===== src/rtl/vid_timing_gen.sv =====
// vid_timing_gen: one axis (line or frame) of the video timing path.
// A one-hot phase FSM (IDLE -> SYNC -> GDEL -> GATE -> LEN) walks each period.
// The phase down-counter (cnt) times the individual phases. The period
// down-counter (cnt_len) times the whole period. When cnt_len reaches zero it
// forces a restart in SYNC, even if a phase is still running.
// Sync, Gate and Done are registered. state, cnt and cnt_len are exported for
// the downstream output-decode stage.
module vid_timing_gen #(
   parameter int SW = 8,
   parameter int LW = 16
) (
   input  logic          clk,
   input  logic          nReset,
   input  logic          rst,
   input  logic          ena,
   input  logic [SW-1:0] Tsync,
   input  logic [SW-1:0] Tgdel,
   input  logic [LW-1:0] Tgate,
   input  logic [LW-1:0] Tlen,
   output logic          Sync,
   output logic          Gate,
   output logic          Done,
   output logic [4:0]    state,
   output logic [LW-1:0] cnt,
   output logic [LW-1:0] cnt_len
);

   localparam logic [4:0] ST_IDLE = 5'b00001;
   localparam logic [4:0] ST_SYNC = 5'b00010;
   localparam logic [4:0] ST_GDEL = 5'b00100;
   localparam logic [4:0] ST_GATE = 5'b01000;
   localparam logic [4:0] ST_LEN  = 5'b10000;

   logic [4:0]    state_next;
   logic [LW-1:0] cnt_next;
   logic [LW-1:0] cnt_len_next;
   logic          sync_next;
   logic          gate_next;
   logic          done_next;
   logic          period_end;

   // The period counter expiring outside IDLE ends the period.
   // This overrides any phase transition on the same edge.
   assign period_end = (state != ST_IDLE) && (cnt_len == '0);

   // State and counter registers.
   // Done is a one-cycle strobe, so it drops on any edge that does not load it.
   always_ff @(posedge clk or negedge nReset) begin
      if (!nReset) begin
         state   <= ST_IDLE;
         cnt     <= '0;
         cnt_len <= '0;
         Sync    <= 1'b0;
         Gate    <= 1'b0;
         Done    <= 1'b0;
      end else if (rst) begin
         state   <= ST_IDLE;
         cnt     <= '0;
         cnt_len <= '0;
         Sync    <= 1'b0;
         Gate    <= 1'b0;
         Done    <= 1'b0;
      end else if (ena) begin
         state   <= state_next;
         cnt     <= cnt_next;
         cnt_len <= cnt_len_next;
         Sync    <= sync_next;
         Gate    <= gate_next;
         Done    <= done_next;
      end else begin
         Done    <= 1'b0;
      end
   end

   // Next-state and counter logic.
   // The T* inputs are sampled only on the edge that loads them.
   always_comb begin
      state_next   = state;
      cnt_next     = cnt;
      cnt_len_next = cnt_len;
      if (state == ST_IDLE || period_end) begin
         state_next   = ST_SYNC;
         cnt_next     = LW'(Tsync);
         cnt_len_next = Tlen;
      end else begin
         cnt_len_next = cnt_len - LW'(1);
         case (state)
            ST_SYNC: begin
               if (cnt != '0) begin
                  cnt_next = cnt - LW'(1);
               end else begin
                  state_next = ST_GDEL;
                  cnt_next   = LW'(Tgdel);
               end
            end
            ST_GDEL: begin
               if (cnt != '0) begin
                  cnt_next = cnt - LW'(1);
               end else begin
                  state_next = ST_GATE;
                  cnt_next   = Tgate;
               end
            end
            ST_GATE: begin
               if (cnt != '0) begin
                  cnt_next = cnt - LW'(1);
               end else begin
                  state_next = ST_LEN;
               end
            end
            ST_LEN: begin
               state_next = ST_LEN;
            end
            default: begin
               // A non-one-hot code is unreachable.
               // Fall back to IDLE so the axis restarts cleanly.
               state_next   = ST_IDLE;
               cnt_next     = '0;
               cnt_len_next = '0;
            end
         endcase
      end
   end

   // Output decode.
   // Sync and Gate follow the phase being entered.
   // Done marks the first cycle of every new period, but not the first period.
   always_comb begin
      sync_next = (state_next == ST_SYNC);
      gate_next = (state_next == ST_GATE);
      done_next = period_end;
   end

endmodule

===== config.mk =====
export PLATFORM = asap7
export DESIGN_NAME = vid_timing_gen
export DESIGN_NICKNAME = d
export VERILOG_FILES = /design/src/rtl/vid_timing_gen.sv
export SDC_FILE = /design/constraint.sdc
export NUM_CORES = 1
export LEC_CHECK = 0
export BUFFER_PORTS_ARGS = -buffer_cell BUFx2_ASAP7_75t_R
export CAP_MARGIN = 20
export CORE_MARGIN = 0.75
export CORE_UTILIZATION = 58
export CORNER = TC
export DETAILED_ROUTE_END_ITERATION = 7
export GPL_TIMING_DRIVEN = 0
export PLACE_DENSITY = 0.84
export SYNTH_ARGS = -nofsm -noshare
export SYNTH_HDL_FRONTEND = slang
export SYNTH_SLANG_ARGS = --single-unit

===== constraint.sdc =====
# times in ps, capacitances in fF
create_clock -name clk -period 480 [get_ports clk]
set_input_delay 0 -clock clk [delete_from_list [all_inputs] [get_ports clk]]
set_output_delay 0 -clock clk [all_outputs]
set_load 2 [all_outputs]

Word level (Yosys, flattened, before mapping)
Cells that the tools add are included.
{"block": "word_totals", "reg_bits": 40, "rom_bits": 0, "n_memories": 0, "out_inout_bits": 40, "inputBits": 52, "word_cells": 49, "mem_bits_rw": 0, "latchBits": 0}
{"block": "op_classes", "n_mul": 0, "bitwise": 0, "addsub": 2, "muxes": 24, "div_mod_pow": 0, "shifts": 0, "n_eq_ne": 10, "reduce_logical": 7, "order_cmp": 0}
{"op": "$mux W16", "n": 10}
{"op": "$pmux W16 S4", "n": 1}
{"op": "$sub A16 B1 Y16 const B", "n": 2}
{"op": "$mux W5", "n": 6}
{"op": "$pmux W5 S4", "n": 1}
{"op": "$logic_not A16 Y1", "n": 1}
{"op": "$reduce_bool A16 Y1", "n": 1}
{"op": "$eq A5 B2 Y1 const B", "n": 2}
{"op": "$eq A5 B4 Y1 const B", "n": 2}
{"op": "$mux W1", "n": 6}
{"op": "$eq A5 B1 Y1 const B", "n": 1}
{"op": "$eq A5 B3 Y1 const B", "n": 1}
{"op": "$eq A5 B5 Y1 const B", "n": 1}
{"op": "$ne A5 B1 Y1 const B", "n": 1}
{"op": "$ne A4 B4 Y1 const B", "n": 1}
{"op": "$reduce_or A4 Y1", "n": 1}
{"op": "$ne A3 B3 Y1 const B", "n": 1}
{"op": "$reduce_and A3 Y1", "n": 1}
{"op": "$reduce_bool A2 Y1", "n": 1}
{"op": "$logic_and A1 B1 Y1", "n": 1}
{"op": "$logic_or A1 B1 Y1", "n": 1}

Logic depth before layout (Yosys ltp)
Gate-level depths: netlist (run 1).
{"block": "depth", "ltp_word": 7, "depth_mapped": 8}

Worst setup path after synthesis (run 1)
OpenSTA, ideal clock, no wires.
{"block": "synth_path", "path_type": "register -> register", "start": "reg cnt_len[3]", "end": "reg cnt_len[1]", "arrival_time_ps": 285.4, "synth_period_minus_slack_ps": 304.2, "path_buffers": 1, "t_required_ps": 461.2, "slack_ps": 175.8, "stages_incl_launch_ff": 8, "setup_ps": 18.8, "cell_sequence": "DFFASRHQNx1 AND5x2 AND5x2 OR2x2 BUFx6f AND2x2 AO32x1 AO21x2"}
{"block": "synth_between", "elab_chain_len": 6}
{"item": "from (decl)", "line_no": "25", "rtl": "output logic [LW-1:0] cnt_len"}
{"item": "from (signal assigned)", "line_no": "66", "rtl": "cnt_len <= cnt_len_next;"}
{"item": "$logic_not A16 Y1", "line_no": "44", "rtl": "assign period_end = (state != ST_IDLE) && (cnt_len == '0);"}
{"item": "$logic_and A1 B1 Y1", "line_no": "44"}
{"item": "$logic_or A1 B1 Y1", "line_no": "81", "rtl": "if (state == ST_IDLE || period_end) begin"}
{"item": "$mux W16", "line_no": "81"}
{"item": "$mux W16", "line_no": "63", "rtl": "end else if (ena) begin"}
{"item": "$mux W16", "line_no": "56", "rtl": "end else if (rst) begin"}
Every way passes these cells. The select of a mux whose other input is x is not followed.
A chain may end at the register's enable or synchronous reset.

Final worst setup path (run 1)
{"block": "layout_path", "start": "reg cnt_len[3]", "end": "reg cnt_len[11]"}
{"block": "layout_between", "elab_chain_len": 6, "word_cells_on_any_way": 8, "cone_classes": "add/sub: 1; mux: 4; reduce/logical: 3"}
{"item": "parallel branches: the longest is 3 deep, another holds $sub A16 B1 Y16"}
{"item": "$mux W16 (*)", "line_no": "81"}
{"item": "$mux W16 (*)", "line_no": "63"}
{"item": "$mux W16 (*)", "line_no": "56"}
Every way passes the cells marked *. The select of a mux whose other input is x is not followed.

==> run_results.csv, run 1 <==
group,metric,value,unit
min_path,hold_class,"primary input to flop",
sta,skew,5.92,ps
placed_design,place_area,52.6,um^2
cts,cts_inserted_buffers,5,
pwr,clock_power_share,18.8,%
logic_synthesis,syn_inst,309,
logic_synthesis,synthFlopType,"DFFASRHQNx1",
routing,ant_nets,0,
global_routing,grt_overflow,0,
finish,stdcell_area,58.5,um^2
worst_setup_path,crit_fanout,10,
logic_synthesis,synth_seq_area_share,33.8,%
logic_synthesis,synth-compound-area-share,27.5,%
sta,rsz0062_at_grt,"no",
sta,final.setup.tns,0,ps
finish,antennaDiodeCount,0,
sta,holdWs,1.23,ps
cts,clkTransAtPathRegs,37,ps
logic_synthesis,async_flop_share,100,%
sta,max_freq,2.93,GHz
logic_synthesis,synth-adder-area-share,0,%
worst_setup_path,path_buf_inv,2,
global_routing,grt_pass1_wl,1730,um
cts,cts.sink_count,38,
logic_synthesis,avgSynthCellArea,0.138,um^2
global_routing,grt_start_max_net_pins,38,
worst_setup_path,worstSetupStartpointType,"flop",
die,dieHeight,10.1,um
finish,final_cell_mix,"171 x BUFx2, 47 x INVx1, 38 x DFFASRHQNx1, 38 x TIEHIx1, 24 x AND3x1",
worst_setup_path,worstSetupPathType,"flop to flop",
global_routing,grt_usage,13.4,%
finish,syn_to_final_growth,37.2,%
routing,totalWireLength,1080,um
sta,tightest_slew,162,ps
logic_synthesis,synth_comb_area_leader,"compound AO/OA/AOI/OAI gates",
finish,final_common_cell,"BUFx2",
worst_setup_path,crit_family,"simple AND/OR/NAND/NOR gates",
worst_setup_path,crit_top_cell,"AND5x2",
finish,num-nets-final,564,
die,die_area,102,um^2
finish,final_layout_size_suffix_gt1_share,53.2,%
pwr,p_leak,46.0,nW
sta,period_needed,341,ps
pwr,power.density,5620,nW/um^2
die,die_w,10.1,um
logic_synthesis,synthSimpleGateAreaFrac,22.6,%
pwr,power.share.sequential,25.1,%
sta,maxSlewHeadroom,49.3,%
cts,cts_buffer_depth,2,
worst_setup_path,crit_chain,"AND5x2 > AND5x2 > OR2x2 > BUFx6f > AND2x2 > AO221x1 > BUFx2",
routing,first_pass_iters,4,
worst_setup_path,cp-end-kind,"flop",
die,start_util,59.7,%
pwr,switchingPower,0.126,mW
pwr,peakVddDrop,1.82,mV
routing,drc,0,
routing,vias,4081,
routing,via_per_inst,7.10,
cts,cts_max_level,2,
worst_setup_path,reg2reg_slack,139,ps
cts,cts_tree,"done",
placed_design,post-place-ws,153,ps
cts,cts-root-buf,"BUFx2",
logic_synthesis,ys_ff_latch,38,
placed_design,dp_hpwl,749,um
sta,hold_viol,0,
logic_synthesis,yosys_warnings,1,
die,core,71.4,um^2
global_routing,grt_pass1_vias,3861,
pwr,power,0.329,mW
pwr,p_sw_share,38.2,%
job,maxCapViolations,0,
worst_setup_path,critical_path_arrival,382,ps
sta,setup_ws,139,ps
pwr,pwr-share-comb,56.1,%
logic_synthesis,synth_xor_xnor_area_share,7.14,%
worst_setup_path,required,521,ps
die,ios,92,
sta,period_share,71.0,%
routing,wl_per_cell,1.88,um
placed_design,port_buffers,90,
logic_synthesis,synth.distinct_cells,38,
sta,setup_viol_count_final,0,
die,num_rows,31,
sta,slew_violations,0,
pwr,internal-power,0.203,mW
finish,fillers,384,
status,status,"complete, no violations",
routing,initialDrtViolationCount,110,
cts,ctsResizeCount,0,
cts,clock_latency,55,ps
worst_setup_path,crit_slowest_cell,"DFFASRHQNx1",
logic_synthesis,syn_area,42.7,um^2
worst_setup_path,crit_path_max_incr_delay,80,ps
placed_design,gp_congestion,0.570,
-- cells by family after synthesis --
kind of cell	after synthesis
AO/OA/AOI/OAI	98
AND/OR/NAND/NOR	90
buffers and inverters	63
flip-flops	38
XOR/XNOR	19
other	1
-- per-stage QoR --
stage | instances | utilization, %
finish | 575 | 82.0
global route | 575 | 82.0
global placement | 498 | 73.7
detailed placement | 498 | 73.7
CTS | 573 | 81.7
floorplan | 346 | -
-- state kept, by name, indices dropped and copies added (netlist names) --
register / count
cnt: 16
cnt_len: 16
Sync: 1
state: 3
Gate: 1
Done: 1
-- cell usage after synthesis (7+ instances only) --
| master | instances | share of area (%) |
|---|---|---|
| AND4x1 | 8 | 1.9 |
| AO32x1 | 19 | 5.2 |
| AND5x1 | 8 | 2.2 |
| BUFx2 | 7 | 1.2 |
| AO21x2 | 9 | 2.2 |
| AND3x1 | 24 | 4.9 |
| AO22x2 | 9 | 3.1 |
| OA21x2 | 8 | 1.9 |
| AO22x1 | 9 | 2.8 |
| DFFASRHQNx1 | 38 | 34 |
| AO221x1 | 13 | 4.4 |
| OR2x2 | 12 | 2.5 |
| AND2x2 | 15 | 3.1 |
| XNOR2x2 | 17 | 6.4 |
| INVx1 | 47 | 4.8 |
| AO21x1 | 17 | 3.5 |
-- area by class of cell --
class                   count  area, um^2  area share [%]
clock buffers               7       0.773            1.32
repair buffers            159        11.6            19.8
tie cells                  38        1.66            2.84
plain buffers              16        1.74            2.96
multi-input cells         207        24.4            41.7
well taps                  62        1.81            3.09
inverters                  47        2.06            3.51
flip-flops and latches     38        14.4            24.6
clock inverters             1      0.0729           0.125
-- final timing paths --
kind,from,to,cells after the start
max reg2reg,cnt_len[3],cnt_len[11],7
max,cnt_len[3],cnt_len[11],7
min in group asynchronous,nReset,state[0],6
min reg2reg,state[2],state[2],2
max in group asynchronous,nReset,cnt[8],6
min,Tgdel[1],cnt[1],4
-- worst reg2reg max path: cells and delay by family, from the launching register on --
family | cells | stage delay, ps
buffers and inverters | 2 | 42
AOI/OAI and AO/OA | 1 | 31
and+or+nand+nor | 4 | 175
DFF | 1 | 80
-- per-layer routing --
layer | vias up | wire length [um] | global-route usage (%)
M4 | 58 | 148 | 3.65
M3 | 368 | 537 | 27.7
M7 | - | 0 | 0
M5 | 0 | 46 | 3.81
M2 | 2146 | 347 | 30.0
M6 | 0 | 0 | 0
M1 | 1509 | - | -
-- power groups by stage --
| stage | Sequential, mW | Clock, mW | Combinational [mW] |
|---|---|---|---|
| 6_report | 0.0827 | 0.0619 | 0.184 |
| 5_1_grt | 0.0836 | 0.0639 | 0.192 |
| 4_1_cts | 0.0825 | 0.0620 | 0.182 |
| 3_5_place_dp | 0.0848 | 0 | 0.171 |
| 3_3_place_gp | 0.0846 | 0 | 0.169 |
| 2_1_floorplan | 0.0829 | 0 | 0.141 |
-- repair_timing --
action / in CTS / in global routing
hold buffers: 67 / 2
setup buffers: 0 / 0
endpoints found under the hold margin: 71 / 2
(Power assumes the default switching activity.)
==> run 2: changes to the inputs <==
- CORE_UTILIZATION: 58 -> 49
- PLACE_DENSITY: 0.84 -> 0.76
- clock period: 480 -> 299 ps (I/O delays scaled with it)
==> run_results.csv, run 2 (synthesized netlist as in run 1, its figures left out) <==
group,metric,value,unit
status,violations,"setup timing",
job,maxCapViolations,0,
cts,cts_tree,"done",
sta,slew_violations,0,
pwr,p_leak,54.7,nW
cts,cts-root-buf,"BUFx2",
sta,skew,6.61,ps
pwr,power.share.sequential,21.7,%
pwr,clock_power_share,17.0,%
sta,setup_viol_count_final,12,
pwr,power.density,9180,nW/um^2
min_path,hold_path_depth,4,
pwr,p_sw_share,37.1,%
sta,maxSlewHeadroom,45.7,%
routing,vias,4333,
routing,drc,0,
worst_setup_path,reg2regPathDepth,7,
routing,ant_nets,0,
status,status,"finished with violations",
pwr,pwr-share-comb,61.3,%
pwr,internal-power,0.370,mW
worst_setup_path,r2r-start,"cnt_len[15]",
min_path,worstHoldEndpoint,"cnt[6]",
die,die_w,10.8,um
cts,clock_latency,56,ps
placed_design,post-place-ws,-21.7,ps
finish,num-nets-final,608,
placed_design,place_area,52.9,um^2
worst_setup_path,reg2reg_slack,-5,ps
finish,stdcell_area,64.1,um^2
min_path,hold_start,"Tsync[6]",
routing,via_per_inst,6.93,
sta,hold_viol,0,
pwr,switchingPower,0.219,mW
cts,cts_buffer_depth,2,
pwr,peakVddDrop,3.28,mV
finish,final_cell_mix,"174 x BUFx2, 47 x INVx1, 38 x DFFASRHQNx1, 38 x TIEHIx1, 38 x BUFx3",
global_routing,grt_usage,11.9,%
global_routing,grt_pass1_wl,1860,um
placed_design,dp_hpwl,766,um
die,ios,92,
worst_setup_path,worstSetupPathType,"flop to flop",
global_routing,grt_overflow,0,
global_routing,grt_start_max_net_pins,38,
worst_setup_path,required,352,ps
sta,final.setup.tns,-42.2,ps
finish,reg_top3,"cnt x16, cnt_len x16, state x3",
placed_design,port_buffers,90,
die,start_util,50.0,%
worst_setup_path,timing.rr.end,"cnt[2]",
finish,antennaDiodeCount,0,
placed_design,gp_congestion,0.577,
worst_setup_path,cp-end-kind,"flop",
finish,final_common_cell,"BUFx2",
die,die_area,117,um^2
die,dieHeight,10.8,um
finish,syn_to_final_growth,50.3,%
die,num_rows,34,
worst_setup_path,crit_fanout,9,
cts,clkTransAtPathRegs,40,ps
global_routing,grt_pass1_vias,4051,
routing,first_pass_iters,4,
sta,period_needed,304,ps
cts,cts_max_level,2,
sta,period_share,102,%
routing,wl_per_cell,1.92,um
sta,setup_ws,-5.46,ps
die,core,85.3,um^2
worst_setup_path,critical_path_arrival,357,ps
sta,tightest_slew,174,ps
finish,finish.utilization,75.2,%
routing,initialDrtViolationCount,140,
cts,cts_inserted_buffers,5,
sta,rsz0062_at_grt,"yes",
routing,totalWireLength,1200,um
finish,final_layout_size_suffix_gt1_share,58.9,%
cts,cts.sink_count,38,
min_path,hold_class,"primary input to flop",
worst_setup_path,worstSetupStartpointType,"flop",
sta,max_freq,3.28,GHz
[run 2: cell count changes in the layout (fill, tap and decap cells not counted), sizes merged]
cell  change
BUF      +43
OA21      +1
[run 2: through the flow]
stage | total power, mW | hold slack [ps] | instances
global route | 0.606 | 0.971 | 625
floorplan | 0.360 | -26.7 | 346
detailed placement | 0.412 | 27.8 | 504
CTS | 0.564 | 0.296 | 607
global placement | 0.410 | 27.3 | 504
finish | 0.589 | 4.77 | 625
[run 2: critical path, stage by stage (launching register included)]
cell,delay (ps)
DFFASRHQNx1,79
AND4x1,40
AND5x2,52
NOR2x1,22
BUFx6f,26
OR2x2,25
AO32x1,29
AO21x2,25
[run 2: how the worst max path moves through the flow]
| stage | start | end | cells after the start |
|---|---|---|---|
| after floorplan | cnt[3] | cnt[9] | 6 |
| after global placement | cnt[3] | cnt[7] | 6 |
| after detailed placement | cnt[8] | cnt[7] | 6 |
| after CTS | cnt[11] | cnt[6] | 6 |
| after global routing | cnt_len[13] | cnt[4] | 7 |
| final | cnt_len[15] | cnt[2] | 7 |
[run 2: area by class of cell]
type	instances	area, um^2
Tap cell	68	1.98
Multi-Input combinational cell	208	25.6
Sequential cell	38	14.4
Clock buffer	7	0.773
Tie cell	38	1.66
Timing Repair Buffer	202	15.5
Buffer	16	2.11
Inverter	47	2.06
Clock inverter	1	0.0729
Fill cell	417	21.1
[run 2: power by group through the flow]
stage | Combinational [mW] | Sequential (mW) | Clock (mW)
after CTS | 0.336 | 0.128 | 0.100
after global placement | 0.274 | 0.136 | 0
after global routing | 0.374 | 0.128 | 0.104
after floorplan | 0.227 | 0.133 | 0
final | 0.361 | 0.128 | 0.100
after detailed placement | 0.276 | 0.136 | 0
[run 2: what timing repair did]
item | in CTS | in global routing
gates cloned | 2 | 0
pin swaps | 11 | 14
hold buffers | 67 | 7
hold endpoints to repair | 69 | 4
gates resized for setup | 11 | 12
setup buffers | 26 | 11
endpoints found under the setup margin | 37 | 33
[run 2: routing by layer]
metal	GRT usage, %	up-vias	wire, um
M7	0	-	0
M6	0	0	0
M5	2.72	0	37
M4	3.21	61	156
M3	24.2	379	590
M2	27.8	2294	414
M1	-	1599	-
==> run 3: changes to the inputs <==
--- a/config.mk
+++ b/config.mk
@@ -8,4 +8,5 @@
 export BUFFER_PORTS_ARGS = -buffer_cell BUFx2_ASAP7_75t_R
 export CAP_MARGIN = 20
+export CORE_ASPECT_RATIO = 1.5
 export CORE_MARGIN = 0.75
 export CORE_UTILIZATION = 49
==> constraint.sdc (replaced) <==
# times in ps, capacitances in fF
create_clock -name clk -period 299 [get_ports clk]
set_input_delay 0 -clock clk [delete_from_list [all_inputs] [get_ports clk]]
set_output_delay 0 -clock clk [all_outputs]
set_load 1 [all_outputs]
==> run_results.csv, run 3 (synthesized netlist as in run 1, its figures left out) <==
group,metric,value,unit
sta,period_share,103,%
sta,skew,3.00,ps
cts,clock_latency,56,ps
finish,final_layout_size_suffix_gt1_share,57.3,%
pwr,peakVddDrop,3.86,mV
cts,cts_max_level,2,
die,ios,92,
placed_design,dp_hpwl,830,um
sta,tightest_slew,176,ps
worst_setup_path,crit_top_cell,"AND5x2",
worst_setup_path,crit_cells,7,
global_routing,grt_pass1_vias,4135,
placed_design,port_buffers,90,
min_path,hold_class,"primary input to flop",
global_routing,grt_overflow,0,
worst_setup_path,reg2regPathDepth,7,
routing,vias,4191,
finish,final_cell_mix,"155 x BUFx2, 47 x INVx1, 38 x DFFASRHQNx1, 38 x TIEHIx1, 35 x BUFx3",
cts,cts-root-buf,"BUFx4",
die,dieHeight,12.9,um
sta,setup_viol_count_final,14,
global_routing,grt_usage,12.7,%
status,violations,"setup timing",
sta,max_freq,3.26,GHz
routing,initialDrtViolationCount,84,
cts,clkTransAtPathRegs,23,ps
worst_setup_path,crit_family,"simple AND/OR/NAND/NOR gates",
sta,period_needed,307,ps
die,num_rows,42,
placed_design,post-place-ws,-25.4,ps
finish,antennaDiodeCount,0,
finish,reg_top3,"cnt x16, cnt_len x16, state x3",
worst_setup_path,endpoint,"cnt_len[14]",
pwr,p_leak,53.1,nW
pwr,power,0.570,mW
worst_setup_path,critical_path_arrival,347,ps
sta,rsz0062_at_grt,"yes",
finish,num-nets-final,592,
cts,cts_tree,"done",
worst_setup_path,crit_path_max_incr_delay,78,ps
die,core,85.7,um^2
worst_setup_path,setup.worst_path.start,"cnt_len[0]",
global_routing,grt_pass1_wl,1870,um
global_routing,grt_start_max_net_pins,38,
finish,seq_area,14.4,um^2
die,die_w,9.12,um
routing,ant_nets,0,
pwr,power.density,9020,nW/um^2
die,die_area,118,um^2
worst_setup_path,cp-end-kind,"flop",
worst_setup_path,reg2reg_slack,-8,ps
sta,hold_viol,0,
routing,drc,0,
worst_setup_path,crit_fanout,6,
worst_setup_path,required,340,ps
worst_setup_path,timing.rr.end,"cnt_len[14]",
worst_setup_path,worstSetupStartpointType,"flop",
placed_design,gp_congestion,0.570,
routing,via_per_inst,6.73,
cts,cts_inserted_buffers,5,
worst_setup_path,crit_slowest_cell,"DFFASRHQNx1",
cts,cts.sink_count,38,
worst_setup_path,path_buf_inv,1,
cts,cts_buffer_depth,2,
routing,wl_per_cell,1.95,um
sta,slew_violations,0,
worst_setup_path,r2r-start,"cnt_len[0]",
status,status,"finished with violations",
finish,syn_to_final_growth,48.2,%
finish,final_common_cell,"BUFx2",
routing,totalWireLength,1220,um
worst_setup_path,crit_chain,"AND5x2 > AND5x2 > OR2x6 > BUFx12f > AND2x4 > AO32x1 > AO21x2",
die,start_util,49.8,%
sta,maxSlewHeadroom,44.9,%
worst_setup_path,worstSetupPathType,"flop to flop",
sta,setup_ws,-7.70,ps
finish,fillers,449,
routing,first_pass_iters,4,
job,maxCapViolations,0,
finish,multi_input_area,25.4,um^2
-- run 3: cell count changes in the layout (fill, tap and decap cells not counted), sizes merged --
| cell | change |
|---|---|
| INV | -1 |
| OA21 | -1 |
| BUF | -16 |
-- run 3: power by group --
part / switching [mW] / internal (mW) / total [mW]
sequential: 0.0154 / 0.114 / 0.130
combinational: 0.142 / 0.207 / 0.348
clock: 0.0505 / 0.0416 / 0.0921
total: 0.207 / 0.363 / 0.570
-- run 3: area by class of cell --
type	instances	area share (%)
multi-input combinational	207	40.2
sequential	38	22.8
timing repair buffer	187	22.7
tap	84	3.88
buffer	16	3.44
inverter	47	3.25
tie	38	2.63
clock buffer	6	1.08
-- run 3: repair_timing --
item,in CTS,in global routing
cloned,1,2
gates resized for setup,14,10
endpoints found under the setup margin,36,32
endpoints found under the hold margin,67,0
hold buffers,60,0
setup buffers,25,9
pin swaps,6,15
-- run 3: metrics by stage --
step	instances	util, %	area, um^2	hold slack (ps)	setup TNS (ps)
CTS	612	72.0	61.8	0.0558	-14.9
finish	623	73.7	63.2	1.18	-42.6
floorplan	346	-	44.4	-26.7	0
global placement	520	62.2	53.4	26.8	-584
detailed placement	520	62.2	53.4	27.3	-625
global route	623	73.7	63.2	0.156	-162
-- run 3: per-layer routing --
| metal | track usage [%] | wire [um] | vias to the layer above |
|---|---|---|---|
| M3 | 31.5 | 705 | 293 |
| M1 | - | - | 1564 |
| M6 | 0 | 0 | 0 |
| M5 | 3.02 | 49 | 0 |
| M4 | 3.20 | 110 | 59 |
| M7 | 0 | 0 | - |
| M2 | 22.5 | 351 | 2275 |
-- run 3: how the worst min path moves through the flow --
stage / slack [ps] / cells past startpoint / from / endpoint
after floorplan: -27 / 0 / nReset / state[0]
after global placement: 27 / 2 / Tlen[9] / cnt_len[9]
after detailed placement: 27 / 2 / Tlen[9] / cnt_len[9]
after CTS: 0.06 / 4 / Tlen[13] / cnt_len[13]
after global routing: 0.2 / 4 / Tlen[6] / cnt_len[6]
final: 1 / 4 / Tlen[13] / cnt_len[13]
-- run 3: worst register-to-register path, stage delays in order, from the launching register on --
cell,delay [ps]
DFFASRHQNx1,78
AND5x2,45
AND5x2,48
OR2x6,32
BUFx12f,18
AND2x4,24
AO32x1,28
AO21x2,17
